<file path="src/rtl/board_io_ctrl.sv">
// Board I/O front end: synchronises and debounces raw buttons/switches into levels plus
// edge pulses, and drives LEDs with per-channel PWM brightness and enable.
module board_io_ctrl #(
  parameter int unsigned N_IN      = 8,
  parameter int unsigned N_LED     = 4,
  parameter int unsigned DB_CYCLES = 1000000,
  parameter int unsigned PWM_W     = 8
) (
  input  logic                   CLK,
  input  logic                   CK_RST,
  input  logic [N_IN-1:0]        IN_RAW,
  output logic [N_IN-1:0]        IN_LEVEL,
  output logic [N_IN-1:0]        IN_RISE,
  output logic [N_IN-1:0]        IN_FALL,
  input  logic [N_LED*PWM_W-1:0] LED_DUTY,
  input  logic [N_LED-1:0]       LED_EN,
  output logic [N_LED-1:0]       LED_OUT,
  output logic                   PWM_SYNC
);

  localparam int unsigned CntW = $clog2(DB_CYCLES);
  localparam logic [CntW-1:0] DbMax = CntW'(DB_CYCLES - 1);
  // Period is 2^PWM_W-1 so that an all-ones duty keeps the LED permanently on.
  localparam logic [PWM_W-1:0] PcntMax = {{(PWM_W-1){1'b1}}, 1'b0};

  logic [N_IN-1:0]             sync1_q, sync1_d;
  logic [N_IN-1:0]             sync2_q, sync2_d;
  logic [N_IN-1:0][CntW-1:0]   cnt_q, cnt_d;
  logic [N_IN-1:0]             level_q, level_d;
  logic [N_IN-1:0]             rise_q, rise_d;
  logic [N_IN-1:0]             fall_q, fall_d;
  logic [PWM_W-1:0]            pcnt_q, pcnt_d;
  logic [N_LED-1:0][PWM_W-1:0] shadow_q, shadow_d;
  logic [N_LED-1:0]            led_q, led_d;
  logic                        psync_q, psync_d;

  always_comb begin
    sync1_d = IN_RAW;
    sync2_d = sync1_q;
    cnt_d   = cnt_q;
    level_d = level_q;
    rise_d  = '0;
    fall_d  = '0;
    for (int i = 0; i < int'(N_IN); i++) begin
      if (sync2_q[i] == level_q[i]) begin
        cnt_d[i] = '0;
      end else if (cnt_q[i] == DbMax) begin
        level_d[i] = sync2_q[i];
        rise_d[i]  = sync2_q[i];
        fall_d[i]  = ~sync2_q[i];
        cnt_d[i]   = '0;
      end else begin
        cnt_d[i] = cnt_q[i] + 1'b1;
      end
    end
  end

  always_comb begin
    pcnt_d   = (pcnt_q == PcntMax) ? '0 : pcnt_q + 1'b1;
    shadow_d = shadow_q;
    // Duty is only sampled at the wrap so a period never mixes two duty values.
    if (pcnt_q == PcntMax) begin
      shadow_d = LED_DUTY;
    end
    for (int i = 0; i < int'(N_LED); i++) begin
      led_d[i] = LED_EN[i] & (pcnt_q < shadow_q[i]);
    end
    psync_d = (pcnt_q == '0);
  end

  always_ff @(posedge CLK or negedge CK_RST) begin
    if (!CK_RST) begin
      sync1_q  <= '0;
      sync2_q  <= '0;
      cnt_q    <= '0;
      level_q  <= '0;
      rise_q   <= '0;
      fall_q   <= '0;
      pcnt_q   <= '0;
      shadow_q <= '0;
      led_q    <= '0;
      psync_q  <= 1'b0;
    end else begin
      sync1_q  <= sync1_d;
      sync2_q  <= sync2_d;
      cnt_q    <= cnt_d;
      level_q  <= level_d;
      rise_q   <= rise_d;
      fall_q   <= fall_d;
      pcnt_q   <= pcnt_d;
      shadow_q <= shadow_d;
      led_q    <= led_d;
      psync_q  <= psync_d;
    end
  end

  assign IN_LEVEL = level_q;
  assign IN_RISE  = rise_q;
  assign IN_FALL  = fall_q;
  assign LED_OUT  = led_q;
  assign PWM_SYNC = psync_q;

endmodule

</file>
<file path="config.mk">
export PLATFORM = ihp-sg13g2
export DESIGN_NAME = board_io_ctrl
export DESIGN_NICKNAME = d
export VERILOG_FILES = /design/src/rtl/board_io_ctrl.sv
export SDC_FILE = /design/constraint.sdc
export NUM_CORES = 1
export LEC_CHECK = 0
export BUFFER_PORTS_ARGS = -buffer_cell sg13g2_buf_2
export CAP_MARGIN = 10
export CELL_PAD_IN_SITES_DETAIL_PLACEMENT = 0
export CELL_PAD_IN_SITES_GLOBAL_PLACEMENT = 2
export CORE_UTILIZATION = 38
export CTS_CLUSTER_SIZE = 6
export DETAILED_ROUTE_END_ITERATION = 8
export GPL_TIMING_DRIVEN = 0
export PLACE_DENSITY_LB_ADDON = 0.1
export SLEW_MARGIN = 5
export SYNTH_ARGS = -nofsm -noshare
export SYNTH_HDL_FRONTEND = slang
export SYNTH_SLANG_ARGS = --single-unit
</file>
<file path="constraint.sdc">
create_clock -name CLK -period 1.23 [get_ports CLK]
set_input_delay 0.246 -clock CLK [delete_from_list [all_inputs] [get_ports CLK]]
set_output_delay 0.246 -clock CLK [all_outputs]
set_load 0.005 [all_outputs]
</file>
==> flow_metrics.tcl, run 1 <==
set metrics [dict create \
    p_leak_nw 1986 \
    critical_path_class "reg -> reg" \
    drv_cap 0 \
    grt_first_pass_wirelength_mm 56.00 \
    finalCritPeriodShare 0.9802 \
    crit_family "simple AND/OR/NAND/NOR gates" \
    path_cells "and4_1, buf_8, nand3_1, nor4_2, buf_2, mux2_2" \
    routed-via-count 8208 \
    numCtsBuffers 50 \
    insertion_delay_ps 310 \
    power_density_mw_per_mm2 777.1 \
    fin_util 0.4720 \
    drt-initial-drc-count 323 \
    synth_top_area_frac 0.5667 \
    final-hold-violation-count 0 \
    grt_util_all_layers 0.06279 \
    yosysTopAreaCell "dfrbpq_1" \
    netlist_area_sq_mm 0.02118 \
    timing.rr.end "IN_LEVEL[6]$_DFFE_PN0P_" \
    drv_fanout 0 \
    wire_per_inst_um 24.71 \
    cp_num_cells 6 \
    status "complete, no violations" \
    ant_nets 0 \
    drt_pass1_iterations 4 \
    setup_viol 0 \
    rrSetupSlack_ps 20 \
    clkSinkCount 245 \
    cts_htree_levels 3 \
    rows 62 \
    arrival_ps 1400 \
    worstPathMaxFanout 5 \
    grt_max_degree 9 \
    min_period_ps 1206 \
    synthTopCellsByArea "dfrbpq_1 (57%), xnor2_1 (8.7%), nor2_1 (6.6%)" \
    avgSynthCellArea_sq_um 18.38 \
    fillers 3207 \
    irDropWorstVdd_v 0.02097 \
    die_y_um 271.1 \
    crit_path_start_kind "flop" \
    cts_root_buf "buf_8" \
    vias_per_cell 5.768 \
    holdPathStages 2 \
    synth-seq-area-share 0.5667 \
    post_dp_cell_area_sq_mm 0.02234 \
    max_slew_margin 0.8739 \
    synth-seq-cells 245 \
    area_growth_pct 23.12 \
    design_area_sq_mm 0.02607 \
    n_antenna_cell 0 \
    yosysWarnings 1 \
    grt.overflow.total 0 \
    worstMarginPinSlew_ps 316.1 \
    slowest_stage "dfrbpq_2" \
    required_ps 1430 \
    r2r_cells 6 \
    syn-num-nets 1198 \
    route.detailed.drc 0 \
    fin_nets 1463 \
    dp_hpwl_mm 24.36 \
    grt_pass1_vias 8758 \
    antenna_found_initial 0 \
    r2r_start "cnt_q[123]$_DFF_PN0_" \
    cpPeakStageDelay_ps 190 \
    cts_tree "built" \
    rsz0062_at_grt "yes" \
    die_area_sq_mm 0.07348 \
    ys_types 32 \
    end_kind "flop" \
    hold_class "in -> reg" \
    fin_worst_skew_ps 6.351 \
    fmax_mhz 829.5 \
    finalSetupTns_ps 0 \
    gp_congestion 0.5166 \
    io_pins 75 \
    clk_pin_slew_ps 20 \
    crit_end "IN_LEVEL[6]$_DFFE_PN0P_" \
    dieWidth_um 271.1 \
    start_util 0.3834 \
    port_buffers 74 \
    core_area_sq_mm 0.05523 \
    drive_gt1_frac 0.1940 \
    critPathBufInv 2 \
    cp-startpoint "cnt_q[123]$_DFF_PN0_" \
    tap_cells 0 \
    clock_path_buffers 3 \
    wirelength_mm 35.17 \
    slew_viol_final 0 \
    postSynthCellCount 1152 \
]
## cells in the final DEF, fill, tap and decap left out, types with 32 or more instances in the layout
master	count
nor2_1	191
nand4_1	45
buf_1	143
buf_16	53
inv_1	71
xnor2_1	127
dfrbpq_1	217
nand2_1	57
mux2_1	38
nand3_1	32
nor3_1	48
buf_2	100
## worst register-to-register path, stage delays in order (launching register included)
cell and delay [ps]:
dfrbpq_2 190, and4_1 180, buf_8 90, nand3_1 160, nor4_2 170, buf_2 140
mux2_2 170
## logic make-up (layout without fill, tap and decap cells)
family | Yosys count | in the layout | share of synthesized area
flip-flops | 245 | 245 | 0.5667
AO/OA/AOI/OAI | 44 | 44 | 0.02055
multiplexers | 39 | 39 | 0.03350
AND/OR/NAND/NOR | 526 | 526 | 0.2194
buffers and inverters | 140 | 411 | 0.05149
XOR/XNOR | 158 | 158 | 0.1083
## final cells by class
type	instances	area (sq um)	share of cell area
flip-flops and latches	245	12050	0.4623
multi-input cells	767	8413	0.3227
clock buffers	57	2390	0.09165
repair buffers	221	2056	0.07885
plain buffers	62	774.7	0.02971
inverters	70	381.0	0.01461
clock inverters	1	5.443	0.0002088
## through the flow
step / worst slack [ps] / power, mW / instances / hold WS, ps
6_report: 24.40 / 20.26 / 1423 / 91.92
4_1_cts: -0.07372 / 20.41 / 1382 / 62.60
2_1_floorplan: 54.39 / 11.19 / 1152 / 183.6
5_1_grt: -62.33 / 20.80 / 1423 / 49.62
3_5_place_dp: -596.7 / 11.45 / 1293 / 184.2
3_3_place_gp: -2445 / 11.50 / 1226 / 183.9
## metal layers
| metal | global-route usage | routed length [um] | vias up |
|---|---|---|---|
| Metal5 | 0 | 1 | - |
| Metal4 | 0 | 215 | 2 |
| Metal3 | 0.1028 | 15450 | 47 |
| Metal2 | 0.1530 | 19500 | 3612 |
| Metal1 | - | - | 4547 |
## power breakdown
| part | total (mW) | internal [mW] | switching, mW |
|---|---|---|---|
| Combinational | 0.450 | 0.193 | 0.257 |
| Sequential | 11.0 | 10.9 | 0.0642 |
| Clock | 8.85 | 6.16 | 2.68 |
## flip-flops by register name, summed over array words and instances, names as in the netlist
| register | count |
|---|---|
| IN_LEVEL | 8 |
| sync1_q | 8 |
| PWM_SYNC | 1 |
| LED_OUT | 4 |
| IN_RISE | 8 |
| IN_FALL | 8 |
| cnt_q | 160 |
| sync2_q | 8 |
| pcnt_q | 8 |
| shadow_q | 32 |
## cells in the mapped netlist (all sizes together)
cell type	count
and4	16
nor2b	18
inv	70
or2	10
dfrbpq	245
or4	2
or3	1
a21oi	9
nand2	57
nor3	72
nand2b	20
xor2	31
a22oi	8
o21ai	23
nand4	45
and3	3
nand3	32
nor2	201
xnor2	127
mux2	39
nor4	31
and2	18
buf	70
a221oi	4
## worst min-delay path by stage
| stage | endpoint | start |
|---|---|---|
| final | LED_OUT[0]$_DFF_PN0_ | LED_EN[0] |
| after global placement | sync2_q[5]$_DFF_PN0_ | sync1_q[5]$_DFF_PN0_ |
| after detailed placement | sync2_q[2]$_DFF_PN0_ | sync1_q[2]$_DFF_PN0_ |
| after global routing | LED_OUT[0]$_DFF_PN0_ | LED_EN[0] |
| after floorplan | sync2_q[0]$_DFF_PN0_ | sync1_q[0]$_DFF_PN0_ |
| after CTS | LED_OUT[0]$_DFF_PN0_ | LED_EN[0] |
## timing repair
action / in CTS / in global routing
hold buffers: 8 / 0
setup buffers: 27 / 46
endpoints found under the hold margin: 8 / 0
endpoints found under the setup margin: 109 / 114
pin swaps: 19 / 37
gates resized for setup: 54 / 67
No activity file was read; power rests on OpenSTA's default activity.
==> run 2, diff against run 1 <==
==> constraint.sdc (replaced) <==
create_clock -name CLK -period 1.23 [get_ports CLK]
set_input_delay 0.1845 -clock CLK [delete_from_list [all_inputs] [get_ports CLK]]
set_output_delay 0.1845 -clock CLK [all_outputs]
set_load 0.005 [all_outputs]
==> flow_metrics.tcl, run 2 (synthesis results as in run 1) <==
set metrics [dict create \
    insertion_delay_ps 310 \
    reg_top3 "cnt_q: 160 flops, shadow_q: 32 flops" \
    port_buffers 74 \
    drt-initial-drc-count 300 \
    p_sw_frac 0.1483 \
    crit_path_start_kind "flop" \
    clkSinkCount 245 \
    power_density_mw_per_mm2 776.7 \
    clkPwrFrac 0.437 \
    routed-via-count 8201 \
    multi_input_area_sq_mm 0.008413 \
    critical_path_class "reg -> reg" \
    comb_power_share 0.022 \
    max_slew_margin 0.8739 \
    top_register "cnt_q" \
    drive_gt1_frac 0.1938 \
    wirelength_mm 35.22 \
    core_area_sq_mm 0.05523 \
    grt_max_degree 9 \
    io_pins 75 \
    antenna_found_initial 0 \
    required_ps 1430 \
    irDropWorstVdd_v 0.02096 \
    cts_root_buf "buf_8" \
    fmax_mhz 828.3 \
    clock_path_buffers 3 \
    final-hold-violation-count 0 \
    vias_per_cell 5.759 \
    intPower_mw 17.26 \
    grt_pass1_vias 8758 \
    cts_htree_levels 3 \
    drv_fanout 0 \
    arrival_ps 1400 \
    numCtsBuffers 50 \
    worstMarginPinSlew_ps 316.1 \
    cts_tree "built" \
    die_y_um 271.1 \
    fin_worst_skew_ps 6.298 \
    holdWs_ps 41.77 \
    dieWidth_um 271.1 \
    largest_register_ffs 160 \
    fin_ws_ps 22.67 \
    n_antenna_cell 0 \
    wire_per_inst_um 24.73 \
    die_area_sq_mm 0.07348 \
    clk_pin_slew_ps 20 \
    drt_pass1_iterations 4 \
    status "complete, no violations" \
    mostFrequentLayoutCells "dfrbpq_1 (217), nor2_1 (191), buf_1 (143)" \
    area_growth_pct 23.19 \
    p_switching_mw 3.005 \
    grt_util_all_layers 0.06279 \
    finalCritPeriodShare 0.9816 \
    slew_viol_final 0 \
    drv_cap 0 \
    start_util 0.3834 \
    final_common_cell "dfrbpq_1" \
    p_leak_nw 1985 \
    gp_congestion 0.5166 \
    rows 62 \
    min_period_ps 1207 \
    seqPwrFrac 0.541 \
    ant_nets 0 \
    grt_first_pass_wirelength_mm 56.00 \
    dp_hpwl_mm 24.36 \
    tap_cells 0 \
    hold_class "in -> reg" \
    grt.overflow.total 0 \
    final-seq-area_sq_mm 0.01205 \
    fin_nets 1464 \
    setup_viol 0 \
    worstPathMaxFanout 8 \
    dpl_worst_slack_ps -596.7 \
    route.detailed.drc 0 \
    fillers 3207 \
    end_kind "flop" \
    rsz0062_at_grt "yes" \
]
[run 2: through the flow]
step,power (mW),cell area [sq um],instances,utilization,setup TNS [ps]
after floorplan,11.19,21180,1152,-,0
after global placement,11.50,21850,1226,0.3956,-557490
after detailed placement,11.45,22340,1293,0.4044,-25030
after CTS,20.41,25430,1382,0.4603,-0.07372
after global routing,20.80,26090,1424,0.4723,-418.2
final,20.26,26090,1424,0.4723,0
[run 2: layer usage]
layer | share of wire | up-vias | global-route usage | wire [um]
Metal4 | 0.0056 | 2 | 0 | 196
Metal2 | 0.56 | 3613 | 0.1530 | 19610
Metal5 | 0.000028 | - | 0 | 1
Metal1 | - | 4547 | - | -
Metal3 | 0.44 | 39 | 0.1028 | 15410
[run 2: final timing paths]
path                                 startpoint                       end  slack, ps  depth (start not counted)
max in group asynchronous                CK_RST  shadow_q[17]$_DFFE_PN0P_        200                          5
min                                   LED_EN[1]      LED_OUT[1]$_DFF_PN0_         40                          2
min reg2reg                sync1_q[4]$_DFF_PN0_      sync2_q[4]$_DFF_PN0_        190                          0
max reg2reg                 cnt_q[41]$_DFF_PN0_       cnt_q[54]$_DFF_PN0_         20                          8
max                         cnt_q[41]$_DFF_PN0_       cnt_q[54]$_DFF_PN0_         20                          8
min in group asynchronous                CK_RST       cnt_q[79]$_DFF_PN0_        410                          3
[run 2: layout make-up]
class	count	share of cell area
timing repair buffer	222	0.07942
clock buffer	57	0.09159
clock inverter	1	0.0002086
sequential	245	0.4620
inverter	70	0.01460
multi-input combinational	767	0.3225
buffer	62	0.02970
[run 2: power groups by stage]
stage,Combinational (mW),Sequential [mW],Clock (mW)
detailed placement,0.420,11.0,0
finish,0.453,11.0,8.85
global route,0.514,11.0,9.32
floorplan,0.173,11.0,0
CTS,0.447,11.0,9.01
global placement,0.374,11.1,0
[run 2: timing repair]
item,CTS,global route
gates resized for setup,54,67
setup buffers,27,46
pin swaps,19,37
endpoints found under the hold margin,8,1
setup endpoints to repair,109,114
hold buffers,8,1
[run 2: worst max-delay path: stages (launching register included)]
cell	delay [ps]
dfrbpq_2	190
and4_1	170
buf_8	80
nand4_1	120
buf_2	120
buf_8	90
nor4_2	150
xnor2_1	120
nor2_1	40
